### config.mk
export PLATFORM = asap7
export DESIGN_NAME = ifetch
export DESIGN_NICKNAME = d
export VERILOG_FILES = /design/src/rtl/ifetch.sv
export SDC_FILE = /design/constraint.sdc
export NUM_CORES = 1
export LEC_CHECK = 0
export ABC_AREA = 1
export BUFFER_PORTS_ARGS = -buffer_cell BUFx2_ASAP7_75t_R
export CAP_MARGIN = 5
export CORE_UTILIZATION = 47
export CORNER = BC
export CTS_CLUSTER_DIAMETER = 10
export DETAILED_ROUTE_END_ITERATION = 6
export PLACE_DENSITY = 0.85
export SYNTH_ARGS = -nofsm -noshare
export SYNTH_HDL_FRONTEND = slang
export SYNTH_SLANG_ARGS = --single-unit
### constraint.sdc
# times in ps, capacitances in fF
create_clock -name clock -period 165 [get_ports clock]
set_input_delay 8.25 -clock clock [delete_from_list [all_inputs] [get_ports clock]]
set_output_delay 8.25 -clock clock [all_outputs]
set_load 2 [all_outputs]
### src/rtl/ifetch.sv
// Instruction fetch stage: samples the PC, reads instruction memory over a
// req/ack handshake and holds the fetched word in a one-entry IR for decode.
//
// Ports:
//   clock, n_rst        rising-edge clock, async active-low reset
//   pc / pc_step        PC value in, PC advance enable out
//   flush               taken-branch pulse, discards in-flight/held fetch
//   mem_req/mem_addr    registered read request to instruction memory
//   mem_ack/mem_rdata   one-cycle read completion with data
//   ir/ir_pc/ir_valid   instruction register, its address, valid flag
//   ir_ready            decoder accepts ir this cycle
module ifetch #(
    parameter int DATA_W = 16,
    parameter int ADDR_W = 16
) (
    input  logic              clock,
    input  logic              n_rst,
    input  logic [ADDR_W-1:0] pc,
    output logic              pc_step,
    input  logic              flush,
    output logic              mem_req,
    output logic [ADDR_W-1:0] mem_addr,
    input  logic              mem_ack,
    input  logic [DATA_W-1:0] mem_rdata,
    output logic [DATA_W-1:0] ir,
    output logic [ADDR_W-1:0] ir_pc,
    output logic              ir_valid,
    input  logic              ir_ready
);

    typedef enum logic [1:0] {
        IDLE,
        REQ,
        HOLD,
        DROP
    } state_t;

    state_t            state;
    state_t            state_nx;
    logic              req_nx;
    logic [ADDR_W-1:0] addr_nx;
    logic [DATA_W-1:0] ir_nx;
    logic [ADDR_W-1:0] ir_pc_nx;
    logic              valid_nx;
    logic              step_nx;

    always_ff @(posedge clock or negedge n_rst) begin
        if (!n_rst) begin
            state    <= IDLE;
            mem_req  <= 1'b0;
            mem_addr <= '0;
            ir       <= '0;
            ir_pc    <= '0;
            ir_valid <= 1'b0;
            pc_step  <= 1'b0;
        end else begin
            state    <= state_nx;
            mem_req  <= req_nx;
            mem_addr <= addr_nx;
            ir       <= ir_nx;
            ir_pc    <= ir_pc_nx;
            ir_valid <= valid_nx;
            pc_step  <= step_nx;
        end
    end

    always_comb begin
        state_nx = state;
        req_nx   = mem_req;
        addr_nx  = mem_addr;
        ir_nx    = ir;
        ir_pc_nx = ir_pc;
        valid_nx = ir_valid;
        step_nx  = 1'b0;
        unique case (state)
            IDLE: begin
                // A flush here means pc is being reloaded this edge;
                // wait one edge so the request uses the branch target.
                if (!flush) begin
                    req_nx   = 1'b1;
                    addr_nx  = pc;
                    state_nx = REQ;
                end
            end
            REQ: begin
                if (mem_ack) begin
                    req_nx = 1'b0;
                    if (flush) begin
                        state_nx = IDLE;
                    end else begin
                        ir_nx    = mem_rdata;
                        ir_pc_nx = mem_addr;
                        valid_nx = 1'b1;
                        step_nx  = 1'b1;
                        state_nx = HOLD;
                    end
                end else if (flush) begin
                    // Request stays up; its data is stale once it lands.
                    state_nx = DROP;
                end
            end
            HOLD: begin
                if (flush || ir_ready) begin
                    valid_nx = 1'b0;
                    state_nx = IDLE;
                end
            end
            DROP: begin
                if (mem_ack) begin
                    req_nx   = 1'b0;
                    state_nx = IDLE;
                end
            end
            default: begin
                state_nx = IDLE;
            end
        endcase
    end

endmodule

After elaboration in Yosys (flattened, before gate mapping)

Index checks and enable logic that the tools add are counted.

$add $sub $neg: 0
Multiply operators: 0
Div/mod/pow operators: 0
Order comparisons: 0
Equal/unequal tests: 10
Shift operators: 0
Muxes and demuxes: 16
Bitwise logic cells: 1
Reductions and logical operators: 10

Operators by type and width:

| kind               | count |
|---|---|
| $mux 2             | 6 |
| $ne 2x2->1 const B | 5 |
| $pmux 2 s4         | 1 |
| $reduce_and 4->1   | 2 |
| $mux 1             | 7 |
| $reduce_and 3->1   | 2 |
| $eq 2x2->1 const B | 2 |
| $pmux 1 s2         | 2 |
| $reduce_bool 2->1  | 2 |
| $ne 3x3->1 const B | 1 |
| $eq 2x1->1 const B | 1 |
| $logic_not 2->1    | 1 |
| $ne 2x1->1 const B | 1 |
| $reduce_and 2->1   | 1 |
| $reduce_or 2->1    | 1 |
| $logic_or 1x1->1   | 1 |
| $not 1->1          | 1 |

Flip-flop bits (word level): 53
Bits in latches: 0
RAM bits: 0
Bits in read-only memories: 0
Input port bits: 37
Output and inout bits: 51
Memories: 0

Logic depth before layout (Yosys ltp)

Gate-level depths: netlist of run 1.

Depth after elaboration: 4
Depth in mapped cells: 7
Depth with buffers taken out: 5

Least setup slack after synthesis of run 1

OpenSTA, ideal clock, no wires.

Path type: register to register
Start point: register state[1]
End point: register ir[0]
Setup time: 14.6 ps
Arrival: 153.7 ps
Setup slack: -3.3 ps
Cell stages (with the launch flop): 8
Buffers on the path: 2
Cell sequence: DFFASRHQNx1 INVx4 NOR2x2 NAND2x2 BUFx12f BUFx12f NAND2x1 OA21x2

Cells in the longest elaborated chain, start to end: 2

RTL lines:

| item                       | RTL line | source |
|---|---|---|
| from (decl)                | 38       | `state_t state;` |
| from (signal assigned)     | 57       | `state <= state_nx;` |
| $eq 2x1->1                 | 75       | `unique case (state)` |
| $reduce_and 3->1 (no line) | -        |  |
| to (signal assigned)       | 60       | `ir <= ir_nx;` |
| to (decl)                  | 25       | `output logic [DATA_W-1:0] ir,` |

Every way passes these cells.
A chain may end at the register's enable or synchronous reset.

Final worst setup path of run 1

Start point: register state[1]
End point: register ir_pc[12]

Cells in the longest elaborated chain, start to end: 2

RTL lines:

| item                       | RTL line | source |
|---|---|---|
| $eq 2x1->1                 | 75       |  |
| $reduce_and 3->1 (no line) | -        |  |
| to (signal assigned)       | 61       | `ir_pc <= ir_pc_nx;` |
| to (decl)                  | 26       | `output logic [ADDR_W-1:0] ir_pc,` |

Every way passes these cells.

==> results of run 1 <==
-- per-stage QoR --
step	power, W	util, %	instances
floorplan	0.00182	-	291
global placement	0.00215	63.4	441
detailed placement	0.00218	63.4	441
CTS	0.00243	71.8	523
global route	0.00253	73.0	535
finish	0.00244	73.0	535
-- power by group through the flow --
stage	clock network, W	registers (W)	logic (W)
2_1_floorplan	0	0.00100	0.000816
5_1_grt	0.000233	0.00102	0.00127
3_5_place_dp	0	0.00102	0.00115
3_3_place_gp	0	0.00102	0.00114
4_1_cts	0.000218	0.00101	0.00120
6_report	0.000218	0.00101	0.00121
-- how the worst min path moves through the flow --
stage	startpoint	endpoint	slack (ps)	depth (start not counted)
2_1_floorplan	n_rst	ir[0]$_DFFE_PN0P_	-9	0
3_3_place_gp	n_rst	ir_pc[10]$_DFFE_PN0P_	23	1
3_5_place_dp	n_rst	ir_pc[10]$_DFFE_PN0P_	23	1
4_1_cts	pc[13]	mem_addr[13]$_DFFE_PN0P_	1	4
5_1_grt	mem_rdata[6]	ir[6]$_DFFE_PN0P_	-0.02	4
6_report	flush	state[1]$_DFFE_PN0P_	1	4
-- what timing repair did --
action                                  CTS  global route
hold buffers                             75            10
setup buffers                             0             2
endpoints found under the setup margin    0            12
hold endpoints to repair                 62            10
-- layer usage --
metal	GRT usage, %	part of all wire [%]
M7	0	0
M6	0	0
M5	4.43	7.9
M4	2.60	8.4
M3	19.6	52
M2	16.6	31
-- cell families after synthesis --
| group | after synthesis | share of synthesized area (%) |
|---|---|---|
| buffers and inverters | 69 | 11.6 |
| other | 1 | 0.123 |
| flip-flops | 53 | 56.5 |
| AO/OA/AOI/OAI | 58 | 16.9 |
| AND/OR/NAND/NOR | 58 | 14.9 |
-- cell usage after synthesis --
| library cell | n |
|---|---|
| BUFx6f | 3 |
| INVx4 | 1 |
| AOI22x1 | 1 |
| NAND2x1 | 35 |
| TIEHIx1 | 1 |
| INVx1 | 56 |
| AOI211x1 | 1 |
| NOR2x2 | 2 |
| OAI21x1 | 3 |
| NOR2x1 | 19 |
| BUFx3 | 2 |
| BUFx12f | 2 |
| AOI221x1 | 1 |
| OA21x2 | 32 |
| BUFx2 | 3 |
| NAND2x2 | 2 |
| AOI21x1 | 4 |
| DFFASRHQNx1 | 53 |
| AO21x1 | 16 |
| BUFx4f | 2 |
-- cell type report --
cell class                      instances  area, um^2  share of cell area (%)
Sequential cell                        53        20.1                    38.0
Clock buffer                            7       0.612                    1.16
Inverter                               57        2.54                    4.80
Multi-Input combinational cell        116        11.3                    21.4
Tie cell                               53        2.32                    4.39
Timing Repair Buffer                  187        14.1                    26.8
Tap cell                               62        1.81                    3.42
-- sequential cells by signal (all words and copies together) (netlist names) --
register	cells
mem_addr	16
ir_valid	1
pc_step	1
state	2
mem_req	1
ir	16
ir_pc	16
-- critical path, delay by kind of cell, from the launching register on --
| family | cells | cell delay [ps] |
|---|---|---|
| flip-flops | 1 | 55 |
| buffers and inverters | 2 | 38 |
| AND/OR/NAND/NOR | 2 | 33 |
| AO/OA/AOI/OAI | 1 | 18 |
==> results.sh, run 1 <==
export IMPL_status="complete, no violations"
export IMPL_ir_worst_vdd_mv=10.2
export IMPL_cts_made_buffers=5
export IMPL_die_area_um2=114
export IMPL_syn_area_per_cell_um2=0.149
export IMPL_r2r_cells=5
export IMPL_start_util_pct=49.2
export IMPL_fin_crit_sh_pct=96.7
export IMPL_cts_resized=0
export IMPL_coreArea_um2=72.3
export IMPL_ys_ff_latch=53
export IMPL_ant_nets=0
export IMPL_holdWs_ps=1.05
export IMPL_die_w_um=10.7
export IMPL_relSlewSlack_pct=72.8
export IMPL_hp_class="input pin to flip-flop"
export IMPL_worstSetupPathType="flip-flop to flip-flop"
export IMPL_synth_top_area_share_pct=56.5
export IMPL_ys_types=20
export IMPL_powerDensity_nw_per_um2=46100
export IMPL_drive_above_1_share_pct=48.8
export IMPL_route_m4_wl_um=66
export IMPL_timing_final_ws_setup_ps=5.50
export IMPL_vias_per_cell=5.35
export IMPL_rrSetupSlack_ps=5
export IMPL_gp_congestion=0.515
export IMPL_worstMarginPinSlew_ps=87.0
export IMPL_period_needed_ps=160
export IMPL_drv_cap=0
export IMPL_worst_path_max_delay_cell="DFFASRHQNx1"
export IMPL_final_cell_mix="178 x BUFx2, 56 x INVx1, 53 x DFFASRHQNx1, 53 x TIEHIx1, 35 x NAND2x1"
export IMPL_crit_arrival_ps=188
export IMPL_slowest_delay_ps=55
export IMPL_power_frac_seq_pct=41.3
export IMPL_power_switching_w=0.000906
export IMPL_crit_end="ir_pc[12]$_DFFE_PN0P_"
export IMPL_grt_pass1_vias=2816
export IMPL_yosys_area_top_type="DFFASRHQNx1"
export IMPL_required_ps=194
export IMPL_grt_max_degree=28
export IMPL_post_drt_wl_per_cell_um=1.47
export IMPL_diodes=0
export IMPL_path_clk_slew_ps=31
export IMPL_dr_total_vias=2860
export IMPL_nets=510
export IMPL_clk_path_buf_depth=2
export IMPL_crit_chain="INVx4 > NOR2x2 > NAND2x2 > BUFx3 > AO21x1"
export IMPL_dp_hpwl_um=541
export IMPL_p_leak_nw=25.2
export IMPL_syn_inst=239
export IMPL_grt_setup_unrepaired="no"
export IMPL_r2r_end="ir_pc[12]$_DFFE_PN0P_"
export IMPL_io_buffers=87
export IMPL_slew_violations=0
export IMPL_setup_viol=0
export IMPL_synth_area_leaders="DFFASRHQNx1 56%, OA21x2 9.2%, NAND2x1 8.6%"
export IMPL_intPower_w=0.00153
export IMPL_drc=0
export IMPL_yosysWarningCount=1
export IMPL_p_sw_share_pct=37.2
export IMPL_worstSetupStartpointType="flip-flop"
export IMPL_cts_tree="built"
export IMPL_fin_area_um2=52.8
export IMPL_clock_sinks=53
export IMPL_final_common_cell="BUFx2"
export IMPL_wl_m2_um=248
export IMPL_path_max_fanout=12
export IMPL_drtIter0Drc=46
export IMPL_h_tree_depth=2
export IMPL_worstSetupEndpointType="flip-flop"
export IMPL_fill_cells=382
export IMPL_cp_startpoint="state[1]$_DFFE_PN0P_"
export IMPL_placed_cell_area_um2=45.8
export IMPL_netlist_area_um2=35.6
export IMPL_place_ws_ps=8.09
export IMPL_pwr_share_comb_pct=49.8
export IMPL_reg2reg_from="state[1]$_DFFE_PN0P_"
export IMPL_wl_m3_um=412
export IMPL_track_usage_pct=8.87
export IMPL_synth_seq_area_share_pct=56.5
export IMPL_grt_pass1_wl_mm=1.28
export IMPL_clockRootBuffer="BUFx2"
export IMPL_area_growth_syn_to_layout_pct=48.5
export IMPL_drt_wl_total_um=789
export IMPL_setup_tns_final_ps=0
export IMPL_rows=31
export IMPL_hold_viol=0
export IMPL_worstSkewPairLatency_ps=42
export IMPL_p_clk_share_pct=9.0
export IMPL_finalClockSkew_ps=4.34
export IMPL_grt_overflow=0
export IMPL_max_freq_mhz=6270
export IMPL_dieHeight_um=10.7
export IMPL_pin_count=88
export IMPL_firstDrtPassIters=3
(Power assumes the default switching activity.)
==> inputs of run 2 (changes only) <==
--- a/config.mk
+++ b/config.mk
@@ -10,2 +10,3 @@
 export CAP_MARGIN = 5
+export CORE_MARGIN = 3
 export CORE_UTILIZATION = 47
@@ -14,3 +15,3 @@
 export DETAILED_ROUTE_END_ITERATION = 6
-export PLACE_DENSITY = 0.85
+export PLACE_DENSITY = 0.81
 export SYNTH_ARGS = -nofsm -noshare
==> constraint.sdc (replaced) <==
# times in ps, capacitances in fF
create_clock -name clock -period 165 [get_ports clock]
set_input_delay 16.5 -clock clock [delete_from_list [all_inputs] [get_ports clock]]
set_output_delay 16.5 -clock clock [all_outputs]
set_load 2 [all_outputs]
==> run 2 against run 1 <==
Net effect: critical path depth unchanged; clock skew shrank 0.42 ps; setup slack improved by 1.2 ps.
==> results.sh, run 2 (same netlist as run 1, synthesis figures left out) <==
export IMPL_status="complete, no violations"
export IMPL_worstSetupEndpointType="flip-flop"
export IMPL_worstSetupStartpointType="flip-flop"
export IMPL_cts_tree="built"
export IMPL_track_usage_pct=5.05
export IMPL_dr_total_vias=2747
export IMPL_relSlewSlack_pct=72.7
export IMPL_die_area_um2=216
export IMPL_pin_count=88
export IMPL_worstSkewPairLatency_ps=42
export IMPL_fin_crit_sh_pct=95.9
export IMPL_grt_max_degree=27
export IMPL_p_clk_share_pct=9.4
export IMPL_multi_input_area_um2=11.3
export IMPL_cp_startpoint="state[1]$_DFFE_PN0P_"
export IMPL_period_needed_ps=158
export IMPL_crit_arrival_ps=188
export IMPL_clk_path_buf_depth=2
export IMPL_grt_overflow=0
export IMPL_h_tree_depth=2
export IMPL_hold_viol=0
export IMPL_die_w_um=14.7
export IMPL_powerDensity_nw_per_um2=47300
export IMPL_power_switching_w=0.000914
export IMPL_grt_pass1_vias=2622
export IMPL_vias_per_cell=5.31
export IMPL_path_max_fanout=19
export IMPL_max_freq_mhz=6320
export IMPL_coreArea_um2=72.3
export IMPL_clock_sinks=53
export IMPL_reg_top3="ir x16, ir_pc x16, mem_addr x16"
export IMPL_drc=0
export IMPL_ir_worst_vdd_mv=8.97
export IMPL_drtIter0Drc=39
export IMPL_start_util_pct=49.2
export IMPL_io_buffers=87
export IMPL_worstSetupPathType="flip-flop to flip-flop"
export IMPL_final_common_cell="BUFx2"
export IMPL_p_sw_share_pct=37.6
export IMPL_required_ps=194
export IMPL_pwr_share_comb_pct=49.5
export IMPL_grt_pass1_wl_mm=1.37
export IMPL_fill_cells=380
export IMPL_drive_above_1_share_pct=46.8
export IMPL_setup_viol=0
export IMPL_hp_class="input pin to async pin"
export IMPL_crit_end="ir[13]$_DFFE_PN0P_"
export IMPL_intPower_w=0.00152
export IMPL_reg2reg_from="state[1]$_DFFE_PN0P_"
export IMPL_drt_wl_total_um=911
export IMPL_dieHeight_um=14.7
export IMPL_slew_violations=0
export IMPL_drv_cap=0
export IMPL_regArea_um2=20.1
export IMPL_power_frac_seq_pct=41.2
export IMPL_rrSetupSlack_ps=7
export IMPL_p_leak_nw=23.8
export IMPL_r2r_cells=5
export IMPL_final_cell_mix="163 x BUFx2, 56 x INVx1, 53 x DFFASRHQNx1, 53 x TIEHIx1, 35 x NAND2x1"
export IMPL_fin_area_um2=51.4
export IMPL_finalPower_w=0.00243
export IMPL_diodes=0
export IMPL_finalClockSkew_ps=3.92
export IMPL_cts_made_buffers=5
export IMPL_ant_nets=0
export IMPL_worstMarginPinSlew_ps=87.5
export IMPL_grt_setup_unrepaired="no"
export IMPL_clockRootBuffer="BUFx2"
export IMPL_nets=491
export IMPL_rows=31
export IMPL_post_drt_wl_per_cell_um=1.76
export IMPL_area_growth_syn_to_layout_pct=44.5
export IMPL_dp_hpwl_um=698
export IMPL_r2r_end="ir[13]$_DFFE_PN0P_"
export IMPL_postCtsSetupBuffers=0
export IMPL_firstDrtPassIters=4
export IMPL_path_clk_slew_ps=33
export IMPL_gp_congestion=0.523
export IMPL_placed_cell_area_um2=45.6
==> run 2: how the worst min path moves through the flow <==
stage	startpoint	to	slack (ps)	depth (start not counted)
2_1_floorplan	n_rst	ir[0]$_DFFE_PN0P_	-0.4	0
3_3_place_gp	mem_rdata[0]	ir[0]$_DFFE_PN0P_	33	2
3_5_place_dp	pc[13]	mem_addr[13]$_DFFE_PN0P_	33	2
4_1_cts	n_rst	ir_pc[10]$_DFFE_PN0P_	2	4
5_1_grt	n_rst	mem_addr[15]$_DFFE_PN0P_	0.5	4
6_report	n_rst	ir_pc[10]$_DFFE_PN0P_	3	4
==> run 2: power groups by stage <==
stage               Sequential, W  Clock, W  Combinational [W]
floorplan                 0.00100         0           0.000816
global placement          0.00102         0            0.00116
detailed placement        0.00102         0            0.00118
CTS                       0.00100  0.000232            0.00122
global route              0.00102  0.000247            0.00127
finish                    0.00100  0.000227            0.00120
==> run 2: final cells by class <==
| type | instances | share of cell area, % |
|---|---|---|
| clock buffer | 7 | 1.19 |
| timing repair buffer | 168 | 24.6 |
| sequential | 53 | 39.1 |
| tap | 62 | 3.52 |
| inverter | 57 | 4.94 |
| clock inverter | 1 | 0.142 |
| tie | 53 | 4.51 |
| multi-input combinational | 116 | 22.0 |
==> run 2: repair_timing <==
action,4_1_cts,5_1_grt
endpoints found under the setup margin,0,0
hold buffers,70,0
resized for setup,0,0
hold endpoints to repair,62,0
==> run 2: layer usage <==
| metal | up-vias | track usage [%] | routed length, um |
|---|---|---|---|
| M7 | - | 0 | 0 |
| M6 | 0 | 0 | 0 |
| M5 | 0 | 3.77 | 114 |
| M4 | 62 | 2.69 | 104 |
| M3 | 150 | 9.38 | 410 |
| M2 | 1450 | 9.17 | 282 |
| M1 | 1085 | - | - |
==> run 2: through the flow <==
stage / utilization [%] / setup slack, ps / setup TNS [ps] / hold WS, ps / cells
6_report: 71.1 / 6.72 / 0 / 2.78 / 517
2_1_floorplan: - / -2.30 / -32.2 / -0.403 / 291
4_1_cts: 71.1 / 7.76 / 0 / 2.10 / 517
3_5_place_dp: 63.1 / 12.6 / 0 / 33.1 / 439
3_3_place_gp: 63.1 / 14.4 / 0 / 32.9 / 439
5_1_grt: 71.1 / 1.83 / 0 / 0.487 / 517
==> run 2: critical path: stages (launching register included) <==
cell and delay [ps]:
DFFASRHQNx1 55, INVx4 10, NOR2x2 11, NAND2x2 16, BUFx3 30, OA21x2 22
==> inputs of run 3 (changes only) <==
SETUP_SLACK_MARGIN = 10.0   (was default)
==> run 3 against run 2 <==
Net effect: sequential cell count unchanged; clock skew up 0.53 ps; setup slack better by 0.97 ps; sequential power about the same; clock power down 5%; count of clock-buffer cells in the layout down 2; final cell count up 1.7%; critical path type unchanged.
==> results.sh, run 3 (same netlist as run 1, synthesis figures left out) <==
export IMPL_slew_violations=0
export IMPL_clockRootBuffer="BUFx2"
export IMPL_worstSetupEndpointType="flip-flop"
export IMPL_dr_total_vias=2745
export IMPL_grt_max_degree=24
export IMPL_worstSkewPairLatency_ps=43
export IMPL_drv_cap=0
export IMPL_vias_per_cell=5.22
export IMPL_crit_arrival_ps=188
export IMPL_fin_crit_sh_pct=95.3
export IMPL_powerDensity_nw_per_um2=47300
export IMPL_coreArea_um2=72.3
export IMPL_clock_sinks=53
export IMPL_worstMarginPinSlew_ps=44.0
export IMPL_r2r_end="ir[3]$_DFFE_PN0P_"
export IMPL_grt_pass1_vias=2714
export IMPL_nets=500
export IMPL_final_cell_mix="163 x BUFx2, 56 x INVx1, 53 x DFFASRHQNx1, 53 x TIEHIx1, 32 x OA21x2"
export IMPL_die_w_um=14.7
export IMPL_path_max_fanout=23
export IMPL_relSlewSlack_pct=86.2
export IMPL_dieHeight_um=14.7
export IMPL_status="complete, no violations"
export IMPL_post_drt_wl_per_cell_um=1.78
export IMPL_final_common_cell="BUFx2"
export IMPL_grt_overflow=0
export IMPL_fill_cells=388
export IMPL_drtIter0Drc=50
export IMPL_rows=31
export IMPL_drc=0
export IMPL_finalClockSkew_ps=4.44
export IMPL_worstSetupStartpointType="flip-flop"
export IMPL_die_area_um2=216
export IMPL_gp_congestion=0.521
export IMPL_h_tree_depth=2
export IMPL_hp_class="input pin to async pin"
export IMPL_rrSetupSlack_ps=8
export IMPL_cts_tree="built"
export IMPL_diodes=0
export IMPL_reg_top3="ir x16, ir_pc x16, mem_addr x16"
export IMPL_grt_pass1_wl_mm=1.43
export IMPL_holdWs_ps=5.26
export IMPL_drt_wl_total_um=934
export IMPL_worstSetupPathType="flip-flop to flip-flop"
export IMPL_reg2reg_from="state[1]$_DFFE_PN0P_"
export IMPL_track_usage_pct=5.28
export IMPL_firstDrtPassIters=2
export IMPL_ir_worst_vdd_mv=9.69
export IMPL_ant_nets=0
export IMPL_drive_above_1_share_pct=48.9
export IMPL_required_ps=196
export IMPL_grt_setup_unrepaired="yes"
export IMPL_period_needed_ps=157
export IMPL_hold_viol=0
export IMPL_postLayoutCoreUtil_pct=73.1
export IMPL_start_util_pct=49.2
export IMPL_r2r_cells=5
export IMPL_max_freq_mhz=6360
export IMPL_dp_hpwl_um=712
export IMPL_area_growth_syn_to_layout_pct=48.6
export IMPL_clk_path_buf_depth=2
export IMPL_path_clk_slew_ps=36
export IMPL_pin_count=88
export IMPL_io_buffers=87
export IMPL_p_leak_nw=26.0
export IMPL_cts_made_buffers=5
export IMPL_setup_viol=0
run 3: cell types whose count changed in the layout (fill, tap and decap cells not counted), sizes merged:
cell	delta
BUF	+6
INV	+2
NAND2	+1
run 3: report_power, final:
group          internal [W]  switching (W)
Clock             0.0000557       0.000160
Combinational      0.000653       0.000615
Sequential         0.000829       0.000186
run 3: worst max path at each step:
stage / from / endpoint / cells after the start
after floorplan: state[1]$_DFFE_PN0P_ / ir[0]$_DFFE_PN0P_ / 7
after global placement: state[1]$_DFFE_PN0P_ / ir_pc[10]$_DFFE_PN0P_ / 6
after detailed placement: state[1]$_DFFE_PN0P_ / ir[12]$_DFFE_PN0P_ / 5
after CTS: state[1]$_DFFE_PN0P_ / ir[2]$_DFFE_PN0P_ / 6
after global routing: state[1]$_DFFE_PN0P_ / ir_pc[5]$_DFFE_PN0P_ / 5
final: state[1]$_DFFE_PN0P_ / ir[3]$_DFFE_PN0P_ / 5
run 3: layout make-up:
cell class	count	area [um^2]	share of cell area (%)
multi-input combinational	117	11.8	22.2
inverter	57	2.54	4.80
timing repair buffer	176	13.7	26.0
tap	62	1.81	3.42
clock buffer	5	0.365	0.689
clock inverter	3	0.262	0.496
sequential	53	20.1	38.0
tie	53	2.32	4.38
run 3: timing repair:
| action | CTS | global route |
|---|---|---|
| hold endpoints to repair | 49 | 0 |
| setup buffers | 2 | 1 |
| setup endpoints to repair | 32 | 36 |
| resized for setup | 8 | 7 |
| hold buffers | 71 | 0 |
| pin swaps | 2 | 2 |
| gates cloned | 3 | 1 |
run 3: stage by stage:
| stage | cell area, um^2 | setup TNS [ps] | cells | total power, W | setup slack, ps |
|---|---|---|---|---|---|
| 3_3_place_gp | 45.8 | 0 | 440 | 0.00218 | 13.7 |
| 2_1_floorplan | 38.1 | -27.2 | 291 | 0.00183 | -2.07 |
| 6_report | 52.9 | 0 | 526 | 0.00250 | 7.69 |
| 4_1_cts | 52.3 | 0 | 524 | 0.00249 | 8.43 |
| 5_1_grt | 52.9 | 0 | 526 | 0.00261 | 4.06 |
| 3_5_place_dp | 45.8 | 0 | 440 | 0.00220 | 11.6 |
run 3: per-layer routing:
metal / routed length (um) / GRT usage, % / vias up
M1: - / - / 1104
M2: 287 / 9.69 / 1408
M3: 456 / 10.8 / 173
M4: 108 / 2.56 / 56
M5: 81 / 2.72 / 2
M6: 0 / 0 / 2
M7: 0 / 0 / -
run 3: worst max-delay path, stage by stage (launching register included):
cell         delay (ps)
DFFASRHQNx1          56
INVx4                10
NOR2x2               13
NAND2x2              22
BUFx12f              21
OA21x2               18
